--- config.mk ---
export PLATFORM = ihp-sg13g2
export DESIGN_NAME = frame_buffer_port
export DESIGN_NICKNAME = d
export VERILOG_FILES = /design/src/rtl/frame_buffer_port.sv
export SDC_FILE = /design/constraint.sdc
export NUM_CORES = 1
export LEC_CHECK = 0
export CELL_PAD_IN_SITES_DETAIL_PLACEMENT = 1
export CELL_PAD_IN_SITES_GLOBAL_PLACEMENT = 1
export CORE_UTILIZATION = 31
export DETAILED_ROUTE_END_ITERATION = 12
export DONT_BUFFER_PORTS = 1
export PLACE_DENSITY = 0.55
export SLEW_MARGIN = 30
export SYNTH_ARGS = -nofsm -noshare
export SYNTH_HDL_FRONTEND = slang
export SYNTH_SLANG_ARGS = --single-unit
--- constraint.sdc ---
create_clock -name i_clk -period 1.6 [get_ports i_clk]
set_clock_uncertainty 0.2 [all_clocks]
set_input_delay 0 -clock i_clk [delete_from_list [all_inputs] [get_ports i_clk]]
set_output_delay 0 -clock i_clk [all_outputs]
set_load 0.03 [all_outputs]
--- src/rtl/frame_buffer_port.sv ---
// Single-port SPRAM arbiter between the capture write queue and the VGA scanout.
// Scanout reads take absolute priority; the 4x scaled window leaves 3 of 4 active cycles free for writes.
module frame_buffer_port #(
  parameter int IMG_W       = 128,
  parameter int IMG_H       = 120,
  parameter int SCALE_SHIFT = 2,
  parameter int WIN_X0      = 64,
  parameter int WIN_Y0      = 0,
  parameter int FIFO_DEPTH  = 4
) (
  input  logic        i_clk,
  input  logic        i_rst_n,
  input  logic        i_wr_valid,
  input  logic [7:0]  i_wr_data,
  output logic        o_wr_ready,
  input  logic        i_frame_start,
  output logic        o_dropped,
  input  logic        i_vga_valid,
  input  logic [9:0]  i_row,
  input  logic [9:0]  i_col,
  input  logic        i_hsync_in,
  input  logic        i_vsync_in,
  output logic [13:0] o_spram_addr,
  output logic [15:0] o_spram_di,
  output logic        o_spram_we,
  input  logic [15:0] i_spram_do,
  output logic [5:0]  o_rgb,
  output logic        o_hsync_out,
  output logic        o_vsync_out
);

  localparam int PW   = $clog2(FIFO_DEPTH);
  localparam int NPIX = IMG_W * IMG_H;
  localparam int WIN_W = IMG_W << SCALE_SHIFT;
  localparam int WIN_H = IMG_H << SCALE_SHIFT;

  logic [10:0]   w_dx, w_dy;
  logic          w_in_win, w_rd_slot;
  logic [13:0]   w_rd_addr;
  logic          w_full, w_push, w_pop, w_wr_ok;
  logic [PW-1:0] w_wr_idx;
  logic          w_unused;

  logic [7:0]    r_fifo [FIFO_DEPTH];
  logic [PW-1:0] r_wp, r_rp;
  logic [PW:0]   r_cnt;
  logic          r_ready_en;
  logic [14:0]   r_waddr;
  logic          r_dropped;
  logic [13:0]   r_addr;
  logic [15:0]   r_di;
  logic          r_we;
  logic          r_rd_d1, r_rd_d2;
  logic [2:0]    r_win_d, r_hs_d, r_vs_d;
  logic [7:0]    r_pix;

  // Offsets are one bit wider so a coordinate left of / above the window shows as negative.
  assign w_dx      = {1'b0, i_col} - 11'(WIN_X0);
  assign w_dy      = {1'b0, i_row} - 11'(WIN_Y0);
  assign w_in_win  = i_vga_valid
                   & ~w_dx[10] & (w_dx[9:0] < 10'(WIN_W))
                   & ~w_dy[10] & (w_dy[9:0] < 10'(WIN_H));
  assign w_rd_slot = w_in_win & (w_dx[SCALE_SHIFT-1:0] == '0);
  assign w_rd_addr = 14'(32'(w_dy[9:SCALE_SHIFT]) * IMG_W + 32'(w_dx[9:SCALE_SHIFT]));
  assign w_unused  = ^{i_spram_do[15:8], w_dy[SCALE_SHIFT-1:0]};

  assign w_full     = (r_cnt == (PW+1)'(FIFO_DEPTH));
  assign o_wr_ready = r_ready_en & ~w_full;
  assign w_push     = i_wr_valid & o_wr_ready;
  assign w_pop      = ~i_frame_start & ~w_rd_slot & (r_cnt != '0);
  assign w_wr_idx   = i_frame_start ? '0 : r_wp;
  assign w_wr_ok    = (r_waddr < 15'(NPIX));

  always_ff @(posedge i_clk) begin
    if (w_push) r_fifo[w_wr_idx] <= i_wr_data;
  end

  // frame_start restarts the queue, keeping only a pixel accepted on the same edge.
  always_ff @(posedge i_clk) begin
    if (!i_rst_n) begin
      r_wp       <= '0;
      r_rp       <= '0;
      r_cnt      <= '0;
      r_ready_en <= 1'b0;
    end else begin
      r_ready_en <= 1'b1;
      if (i_frame_start) begin
        r_rp  <= '0;
        r_wp  <= PW'(w_push);
        r_cnt <= (PW+1)'(w_push);
      end else begin
        if (w_push) r_wp <= r_wp + 1'b1;
        if (w_pop)  r_rp <= r_rp + 1'b1;
        r_cnt <= r_cnt + (PW+1)'(w_push) - (PW+1)'(w_pop);
      end
    end
  end

  always_ff @(posedge i_clk) begin
    if (!i_rst_n) begin
      r_addr    <= '0;
      r_di      <= '0;
      r_we      <= 1'b0;
      r_waddr   <= '0;
      r_dropped <= 1'b0;
    end else begin
      r_we <= 1'b0;
      if (i_frame_start) begin
        r_waddr   <= '0;
        r_dropped <= 1'b0;
      end
      if (w_rd_slot) begin
        r_addr <= w_rd_addr;
      end else if (w_pop) begin
        if (w_wr_ok) begin
          r_we    <= 1'b1;
          r_addr  <= r_waddr[13:0];
          r_di    <= {8'h00, r_fifo[r_rp]};
          r_waddr <= r_waddr + 1'b1;
        end else begin
          r_dropped <= 1'b1;
        end
      end
    end
  end

  always_ff @(posedge i_clk) begin
    if (!i_rst_n) begin
      r_rd_d1 <= 1'b0;
      r_rd_d2 <= 1'b0;
      r_win_d <= '0;
      r_hs_d  <= '1;
      r_vs_d  <= '1;
      r_pix   <= '0;
    end else begin
      r_rd_d1 <= w_rd_slot;
      r_rd_d2 <= r_rd_d1;
      r_win_d <= {r_win_d[1:0], w_in_win};
      r_hs_d  <= {r_hs_d[1:0], i_hsync_in};
      r_vs_d  <= {r_vs_d[1:0], i_vsync_in};
      if (r_rd_d2) r_pix <= i_spram_do[7:0];
    end
  end

  assign o_spram_addr = r_addr;
  assign o_spram_di   = r_di;
  assign o_spram_we   = r_we;
  assign o_dropped    = r_dropped;
  assign o_rgb        = r_win_d[2] ? {r_pix[7:6], r_pix[7:6], r_pix[7:6]} : 6'b000000;
  assign o_hsync_out  = r_hs_d[2];
  assign o_vsync_out  = r_vs_d[2];

endmodule
==> flow_summary_export.csv, run 1 <==
group,metric,value,unit
setup_path,start_kind,"input pin",
global_routing,grt_use_metal2,0.162,
power_and_ir_drop,p_per_area,542,mW/mm^2
setup_path,cp.required,1.58,ns
cts,tritoncts,"done",
routing,drt_first_pass_iters,4,
setup_path,cp_max_fo,7,
layout,drive_gt1_frac,0.0608,
sta,slew_headroom,0.840,
sta,drv_slew,0,
setup_path,cp_num_buf_inv,4,
power_and_ir_drop,fin_total_pwr,0.00587,W
placed_design,dp_hpwl,12.2,mm
setup_path,cp_slowest_cell,"dlygate4sd3_1",
status,violations,"hold timing, fanout limit",
placed_design,place_ws,0.00770,ns
sta,setup_violations,0,
cts,path_clk_slew,0.03,ns
floorplanning,num_io_pins,92,
routing,via_per_inst,5.50,
placed_design,place_congestion,0.453,
placed_design,placed_cell_area,0.00877,sq mm
cts,cts_buffer_depth,2,
floorplanning,die_h,198,um
setup_path,slowest_delay,0.39,ns
placed_design,portBuffers,0,
layout,final_cell_mix,"92 x dfrbpq_1, 92 x tiehi, 70 x dlygate4sd3_1",
routing,drc,0,
global_routing,antenna_found_initial,0,
routing,route.detailed.wl_per_inst,28.8,um
layout,design_area,0.0108,sq mm
routing,wirelength,17.5,mm
global_routing,grt_pass1_wl,26.7,mm
hold_path,hold_class,"input pin to flop",
setup_path,crit_chain,"dlygate4sd3_1, nor4_2, nand2_1, buf_2, buf_1, nor2_1, dlygate4sd3_1, nor3_1",
sta,fanout_violations,1,
status,status,"complete, but fails checks",
sta,hold_viol,1,
layout,fillers,1720,
floorplanning,tap_cells,0,
cts,clock_sinks,92,
synthesis,synth_flop_cell,"dfrbpq_1",
global_routing,grt_overflow,0,
layout,diodes,0,
setup_path,crit_path_end_kind,"flop",
global_routing,grt_use_metal4,0,
floorplanning,coreArea,0.0258,sq mm
synthesis,synth-seq-cells,92,
sta,worstMarginPinSlew,0.402,ns
cts,clkLatencyLatePin,0.30,ns
layout,nets,658,
power_and_ir_drop,vdd_ir_drop_max,0.00729,V
routing,detail-route-antenna-nets,0,
run,maxCapViolCount,0,
setup_path,arrival,1.54,ns
sta,min_period,1.56,ns
synthesis,seq_area_frac_synth,0.549,
synthesis,syn_inst,420,
synthesis,synthesis.area,0.00821,sq mm
global_routing,grt_max_degree,17,
cts,cts_htree_levels,4,
sta,max_freq,642,MHz
power_and_ir_drop,power.leakage,954,nW
floorplanning,row_count,42,
global_routing,track_usage,0.0613,
global_routing,grt_use_metal3,0.0913,
routing,route.vias.total,3352,
synthesis,synth_cell_types,34,
setup_path,path_delay_family,"buffers and inverters",
global_routing,grt-busiest-layer,"Metal2",
cts,cts_root_buf,"buf_8",
floorplanning,dieArea,0.0391,sq mm
sta,whs,-0.000845,ns
layout,synthToLayoutAreaGrowth,31.9,%
routing,drt_iter0_drc,138,
global_routing,grt_pass1_vias,3676,
setup_path,worstSetupPathType,"input pin to flop",
cts,cts_buffers,17,
sta,fin_ws,0.0416,ns
floorplanning,die_w,198,um
synthesis,synth_area_per_cell,19.6,sq um
synthesis,yosysWarnings,1,
sta,fin_crit_sh,0.974,
setup_path,worst_path_most_repeated_cell,"dlygate4sd3_1",
floorplanning,initial_core_util,0.319,
[sequential cells by signal, indices dropped and copies added, names as in the netlist, 2 cells and up]
register / flops
r_win_d: 3
r_cnt: 3
r_wp: 2
o_spram_addr: 14
r_pix: 2
r_vs_d: 3
r_hs_d: 3
o_spram_di: 8
r_waddr: 15
r_fifo: 32
r_rp: 2
[cells by family after synthesis]
family,count (synthesis),share of synthesized area
mux,48,0.125
compound gates,54,0.0727
other cells,2,0.00177
simple gates,160,0.182
xor+xnor,8,0.0141
buf+inv,56,0.0555
flops,92,0.549
[power by group]
part           switching [W]  internal (W)  total [W]
registers          0.0000562       0.00324    0.00330
logic               0.000154      0.000183   0.000337
clock network       0.000730       0.00150    0.00223
total               0.000940       0.00493    0.00587
[per-stage QoR]
step | std cells | TNS, ns | util
2_1_floorplan | 518 | 0 | -
3_3_place_gp | 506 | 0 | 0.341
4_1_cts | 601 | 0 | 0.417
3_5_place_dp | 506 | 0 | 0.341
5_1_grt | 609 | -0.0252 | 0.421
6_report | 609 | 0 | 0.421
[synthesized netlist by cell type (2+ instances only)]
cell type,n,area (sq um)
inv_1,11,59.9
buf_1,28,203
and3_1,4,50.8
nand4_1,7,76.2
and4_1,5,72.6
o21ai_1,11,99.8
or4_1,3,43.5
a21oi_2,2,29.0
nor3_2,2,32.7
nand2_1,29,210
xnor2_1,5,72.6
nor3_1,16,145
a21o_1,5,63.5
and2_1,23,209
mux2_1,40,726
nor2b_1,3,27.2
nand3b_1,7,88.9
buf_2,10,90.7
mux4_1,8,305
a21oi_1,21,191
nand3_1,8,72.6
dfrbpq_1,92,4510
buf_4,7,102
nand2b_1,14,127
nor4_2,3,65.3
nor2_1,33,240
xor2_1,3,43.5
a221oi_1,14,203
[final cells by class]
cell class,instances,area (sq um),share of cell area
Sequential cell,92,4510,0.416
Multi-Input combinational cell,270,3240,0.299
Timing Repair Buffer,115,1530,0.142
Clock buffer,17,749,0.0692
Tie cell,100,726,0.0670
Inverter,11,59.9,0.00553
Clock inverter,4,21.8,0.00201
[path summary, 6_finish.rpt]
path	start	endpoint	slack, ns	cells past startpoint
setup / recovery	i_col[1]	o_spram_addr[7]$_SDFFE_PN0P_	0.04	8
hold / removal	i_col[8]	r_waddr[1]$_SDFF_PN0_	-0.0008	5
setup reg to reg	r_cnt[1]$_SDFF_PP0_	r_rp[0]$_SDFFE_PP0P_	0.10	6
hold reg to reg	r_fifo[2][4]$_DFFE_PP_	r_fifo[2][4]$_DFFE_PP_	0.12	1
[worst min-delay path: stages]
cell	delay, ns
nor3_2	0.03
xnor2_1	0.15
a21oi_2	0.16
nand3b_1	0.07
a21oi_1	0.05
[layer usage]
metal,wire length (um),vias to the layer above
Metal4,333,0
Metal3,7270,47
Metal1,-,1816
Metal2,9950,1489
Metal5,0,-
[repair_timing]
action,CTS,global route
pin swaps,1,5
hold buffers,72,0
setup buffers,2,5
setup endpoints to repair,3,65
cloned,0,0
resized for setup,0,6
hold endpoints to repair,85,0
(Power assumes the default switching activity.)
==> inputs of run 2 (changes only) <==
--- a/config.mk
+++ b/config.mk
@@ -10,6 +10,7 @@
 export CORE_UTILIZATION = 31
 export DETAILED_ROUTE_END_ITERATION = 12
 export DONT_BUFFER_PORTS = 1
+export HOLD_SLACK_MARGIN = 0.15
 export PLACE_DENSITY = 0.55
 export SLEW_MARGIN = 30
 export SYNTH_ARGS = -nofsm -noshare
==> run 2 against run 1 <==
  * Critical path depth stayed put
  * Cell count rose by 12%
  * Combinational power up 42%
  * Via count up 8.1%
  * Worst setup slack got worse by 0.016 ns
  * Global-route usage rose by 0.14 points
  * Sequential power barely moved
  * Count of clock-buffer cells in the layout is the same
  * The run ends with fanout limit unresolved
  * Hold slack better by 0.14 ns
  * Register-to-register slack got worse by 0.06 ns
==> flow_summary_export.csv, run 2 (same netlist as run 1, synthesis figures left out) <==
group,metric,value,unit
status,status,"complete, but fails checks",
status,violations,"fanout limit",
cts,cts_htree_levels,4,
cts,cts_buffers,17,
global_routing,grt_pass1_wl,27.5,mm
layout,registers.top_by_ff_count,"r_fifo",
sta,fin_crit_sh,0.984,
sta,drv_slew,0,
layout,diodes,0,
cts,clkLatencyLatePin,0.30,ns
placed_design,place_ws,0.00770,ns
floorplanning,num_io_pins,92,
global_routing,grt_overflow,0,
global_routing,grt_max_degree,20,
routing,route.vias.total,3623,
floorplanning,initial_core_util,0.319,
sta,hold_viol,0,
power_and_ir_drop,p_int,0.00505,W
hold_path,hold_depth,2,
cts,cts_root_buf,"buf_8",
layout,synthToLayoutAreaGrowth,46.6,%
routing,drc,0,
placed_design,place_congestion,0.453,
floorplanning,tap_cells,0,
sta,worstMarginPinSlew,0.392,ns
routing,route.detailed.wl_per_inst,27.5,um
power_and_ir_drop,power.switching,0.000954,W
routing,wl_metal2,11.1,mm
power_and_ir_drop,switching_share,0.159,
floorplanning,coreArea,0.0258,sq mm
routing,metal4_length,136,um
setup_path,start_kind,"input pin",
sta,min_period,1.57,ns
sta,fin_ws,0.0254,ns
layout,nets,733,
setup_path,cp.required,1.57,ns
floorplanning,die_w,198,um
power_and_ir_drop,p_clk_frac,0.372,
floorplanning,dieArea,0.0391,sq mm
placed_design,portBuffers,0,
floorplanning,die_h,198,um
cts,cts_buffer_depth,2,
routing,detail-route-antenna-nets,0,
sta,setup_violations,0,
setup_path,arrival,1.54,ns
setup_path,worstSetupPathType,"input pin to flop",
routing,metal3_length,7.59,mm
routing,wirelength,18.8,mm
cts,tritoncts,"done",
global_routing,antenna_found_initial,0,
layout,final_cell_mix,"139 x dlygate4sd3_1, 92 x tiehi, 88 x dfrbpq_1",
cts,clock_sinks,92,
global_routing,grt_pass1_vias,3830,
sta,max_freq,635,MHz
power_and_ir_drop,fin_total_pwr,0.00601,W
power_and_ir_drop,p_per_area,499,mW/mm^2
floorplanning,row_count,42,
sta,slew_headroom,0.844,
layout,drive_gt1_frac,0.0658,
layout,instances_no_fill,684,
power_and_ir_drop,power.leakage,894,nW
setup_path,r2r_cells,6,
layout,largest_reg_flops,32,
placed_design,dp_cells,506,
sta,fanout_violations,1,
layout,final_common_cell,"dlygate4sd3_1",
global_routing,track_usage,0.0628,
setup_path,cp_max_fo,6,
hold_path,hold_class,"flop to flop",
power_and_ir_drop,pwr-share-comb,0.080,
routing,drt_iter0_drc,139,
setup_path,crit_path_end_kind,"flop",
cts,path_clk_slew,0.03,ns
power_and_ir_drop,seqPwrFrac,0.548,
routing,drt_first_pass_iters,4,
run,maxCapViolCount,0,
routing,via_per_inst,5.30,
layout,fillers,1683,
power_and_ir_drop,vdd_ir_drop_max,0.0127,V
placed_design,dp_hpwl,12.2,mm
run 2: what timing repair did:
item	CTS	global route
setup buffers	2	13
pin swaps	1	10
hold buffers	107	33
endpoints found under the hold margin	92	30
setup endpoints to repair	3	42
gates resized for setup	0	13
cloned	0	0
run 2: stage by stage:
step	TNS (ns)	util	hold slack, ns	cell area [sq um]
after floorplan	0	-	-0.168	8920
after global placement	0	0.341	-0.154	8770
after detailed placement	0	0.341	-0.153	8770
after CTS	0	0.439	-0.475	11300
after global routing	-0.0131	0.467	0.165	12000
final	0	0.467	0.138	12000
run 2: final timing paths:
path	start	end	slack, ns
setup / recovery	i_row[6]	o_spram_addr[4]$_SDFFE_PN0P_	0.03
hold / removal	r_rp[1]$_SDFFE_PP0P_	r_rp[1]$_SDFFE_PP0P_	0.14
setup reg to reg	r_cnt[2]$_SDFF_PP0_	r_fifo[2][0]$_DFFE_PP_	0.04
hold reg to reg	r_rp[1]$_SDFFE_PP0P_	r_rp[1]$_SDFFE_PP0P_	0.14
run 2: layer usage:
layer | part of all wire | vias to the layer above | track usage
Metal1 | - | 1970 | -
Metal2 | 0.59 | 1624 | 0.167
Metal3 | 0.40 | 29 | 0.0919
Metal4 | 0.0072 | 0 | 0
Metal5 | 0 | - | 0
run 2: cell type report:
type | instances | area [sq um] | area share
clock inverters | 4 | 21.8 | 0.00181
clock buffers | 17 | 749 | 0.0623
flip-flops and latches | 92 | 4510 | 0.375
multi-input cells | 270 | 3250 | 0.270
repair buffers | 190 | 2720 | 0.226
tie cells | 100 | 726 | 0.0603
inverters | 11 | 61.7 | 0.00513
run 2: power by group through the flow:
stage          Combinational (W)  Sequential, W  Clock (W)
2_1_floorplan           0.000206        0.00331          0
3_3_place_gp            0.000231        0.00332          0
3_5_place_dp            0.000236        0.00333          0
4_1_cts                 0.000356        0.00330    0.00228
5_1_grt                 0.000522        0.00330    0.00238
6_report                0.000480        0.00330    0.00223
run 2: worst max-delay path, cell delays in order:
cell and delay, ns:
and4_1 0.14, nor4_2 0.22, nand2_1 0.10, buf_2 0.12, or2_1 0.11, dlygate4sd3_1 0.37, dlygate4sd3_1 0.40, a21oi_1 0.07
==> inputs of run 3 (changes only) <==
--- a/config.mk
+++ b/config.mk
@@ -5,13 +5,11 @@
 export SDC_FILE = /design/constraint.sdc
 export NUM_CORES = 1
 export LEC_CHECK = 0
-export CELL_PAD_IN_SITES_DETAIL_PLACEMENT = 1
-export CELL_PAD_IN_SITES_GLOBAL_PLACEMENT = 1
 export CORE_UTILIZATION = 31
 export DETAILED_ROUTE_END_ITERATION = 12
 export DONT_BUFFER_PORTS = 1
 export HOLD_SLACK_MARGIN = 0.15
-export PLACE_DENSITY = 0.55
+export PLACE_DENSITY = 0.47
 export SLEW_MARGIN = 30
 export SYNTH_ARGS = -nofsm -noshare
 export SYNTH_HDL_FRONTEND = slang
==> run 3 against run 2 <==
  * The flow still finishes with violations (fanout limit)
  * Design area fell by 3.6%
  * Die area did not move
  * First-iteration DRC count rose by 53%
  * Critical path depth fell by 2
  * Global-route usage fell by 0.51 points
  * Sequential power barely moved
  * Power fell by 0.58%
  * Combinational power fell by 2%
  * Cell count fell by 2.8%
  * Via count fell by 0.66%
  * Hold slack got worse by 0.019 ns
==> flow_summary_export.csv, run 3 (same netlist as run 1, synthesis figures left out) <==
group,metric,value,unit
status,status,"complete, but fails checks",
status,violations,"fanout limit",
floorplanning,row_count,42,
placed_design,placed_cell_area,0.00881,sq mm
routing,drt_first_pass_iters,4,
placed_design,place_ws,0.0599,ns
sta,setup_violations,0,
sta,whs,0.119,ns
cts,path_clk_slew,0.03,ns
cts,tritoncts,"done",
global_routing,grt_overflow,0,
floorplanning,die_w,198,um
setup_path,r2r_cells,6,
setup_path,cp.required,1.56,ns
power_and_ir_drop,power.leakage,967,nW
layout,final_cell_mix,"109 x dlygate4sd3_1, 92 x tiehi, 88 x dfrbpq_1",
cts,cts_buffers,17,
layout,diodes,0,
sta,max_freq,644,MHz
sta,fin_ws,0.0470,ns
setup_path,r2r_setup_slack,0.05,ns
routing,drt_iter0_drc,212,
run,maxCapViolCount,0,
routing,drc,0,
routing,route.detailed.wl_per_inst,25.3,um
setup_path,crit_path_end_kind,"flop",
routing,wirelength,16.8,mm
layout,multiInputGateArea,0.00324,sq mm
power_and_ir_drop,vdd_ir_drop_max,0.0129,V
global_routing,grt_pass1_wl,25.3,mm
floorplanning,initial_core_util,0.319,
setup_path,start_kind,"flop",
sta,fanout_violations,1,
layout,design_area,0.0116,sq mm
setup_path,arrival,1.51,ns
global_routing,track_usage,0.0577,
floorplanning,die_h,198,um
sta,worstMarginPinSlew,0.378,ns
hold_path,hold_depth,5,
cts,cts_htree_levels,4,
layout,drive_gt1_frac,0.0647,
global_routing,grt_max_degree,18,
hold_path,min_to,"r_wp[0]$_SDFFE_PN0P_",
placed_design,place_congestion,0.455,
floorplanning,dieArea,0.0391,sq mm
hold_path,min_from,"i_frame_start",
setup_path,cp_max_fo,5,
layout,largest_reg_flops,32,
sta,hold_viol,0,
layout,final_common_cell,"dlygate4sd3_1",
hold_path,hold_class,"input pin to flop",
floorplanning,tap_cells,0,
setup_path,regToRegStartpoint,"r_waddr[6]$_SDFF_PN0_",
sta,fin_crit_sh,0.971,
sta,slew_headroom,0.849,
placed_design,portBuffers,0,
sta,min_period,1.55,ns
routing,detail-route-antenna-nets,0,
setup_path,worstSetupPathType,"flop to flop",
placed_design,dp_hpwl,11.3,mm
layout,synthToLayoutAreaGrowth,41.3,%
layout,registers.top_by_ff_count,"r_fifo",
setup_path,r2r-end,"r_waddr[13]$_SDFF_PN0_",
global_routing,antenna_found_initial,0,
routing,via_per_inst,5.41,
cts,cts_root_buf,"buf_8",
routing,route.vias.total,3599,
floorplanning,num_io_pins,92,
layout,nets,714,
layout,seq_area,0.00451,sq mm
sta,drv_slew,0,
floorplanning,coreArea,0.0258,sq mm
global_routing,grt_pass1_vias,3694,
power_and_ir_drop,p_per_area,515,mW/mm^2
layout,fillers,1512,
cts,clkLatencyLatePin,0.30,ns
cts,cts_buffer_depth,2,
cts,clock_sinks,92,
[run 3: cell count changes in the layout (fill, tap and decap cells not counted), moves of 2 or more]
| cell | delta |
|---|---|
| buf_1 | +9 |
| buf_2 | +5 |
| buf_4 | -3 |
| dlygate4sd3_1 | -30 |
| nor2b_1 | +2 |
| nor2b_2 | -2 |
[run 3: per-layer routing]
metal	routed length, um	vias up	global-route usage
Metal1	-	1929	-
Metal2	9350	1566	0.148
Metal3	6910	102	0.0880
Metal4	572	2	0.00102
Metal5	10	-	0
[run 3: timing repair]
item	4_1_cts	5_1_grt
hold endpoints to repair	92	6
resized for setup	0	9
setup endpoints to repair	0	51
setup buffers	0	23
hold buffers	107	3
[run 3: cell type report]
type,count,area share
clock inverters,4,0.00188
clock buffers,17,0.0646
repair buffers,171,0.198
inverters,11,0.00516
multi-input cells,270,0.279
tie cells,100,0.0626
flip-flops and latches,92,0.389
[run 3: how the worst max path moves through the flow]
stage | to | slack, ns | from | depth (start not counted)
global placement | r_fifo[3][4]$_DFFE_PP_ | 0.05 | r_cnt[1]$_SDFF_PP0_ | 4
CTS | r_waddr[13]$_SDFF_PN0_ | 0.01 | r_waddr[6]$_SDFF_PN0_ | 6
floorplan | r_waddr[9]$_SDFF_PN0_ | 0.28 | r_waddr[11]$_SDFF_PN0_ | 7
detailed placement | r_fifo[3][4]$_DFFE_PP_ | 0.06 | r_cnt[1]$_SDFF_PP0_ | 4
finish | r_waddr[13]$_SDFF_PN0_ | 0.05 | r_waddr[6]$_SDFF_PN0_ | 6
global route | r_waddr[13]$_SDFF_PN0_ | -0.02 | r_waddr[8]$_SDFF_PN0_ | 6
[run 3: per-stage QoR]
| step | utilization | power [W] | TNS, ns | cells |
|---|---|---|---|---|
| after floorplan | - | 0.00351 | 0 | 518 |
| after global placement | 0.342 | 0.00356 | 0 | 508 |
| after detailed placement | 0.342 | 0.00356 | 0 | 508 |
| after CTS | 0.440 | 0.00601 | 0 | 636 |
| after global routing | 0.450 | 0.00617 | -0.0162 | 665 |
| final | 0.450 | 0.00597 | 0 | 665 |
[run 3: report_power, final]
part           internal, W  switching (W)  total (W)
Sequential         0.00324      0.0000501    0.00329
Combinational     0.000294       0.000175   0.000470
Clock              0.00150       0.000707    0.00221
Total              0.00504       0.000932    0.00597
[run 3: critical path, stage by stage, from the launching register on]
cell           delay, ns
dfrbpq_2            0.20
and4_1              0.19
and2_1              0.12
and3_1              0.12
dlygate4sd3_1       0.39
nand4_1             0.12
o21ai_1             0.07
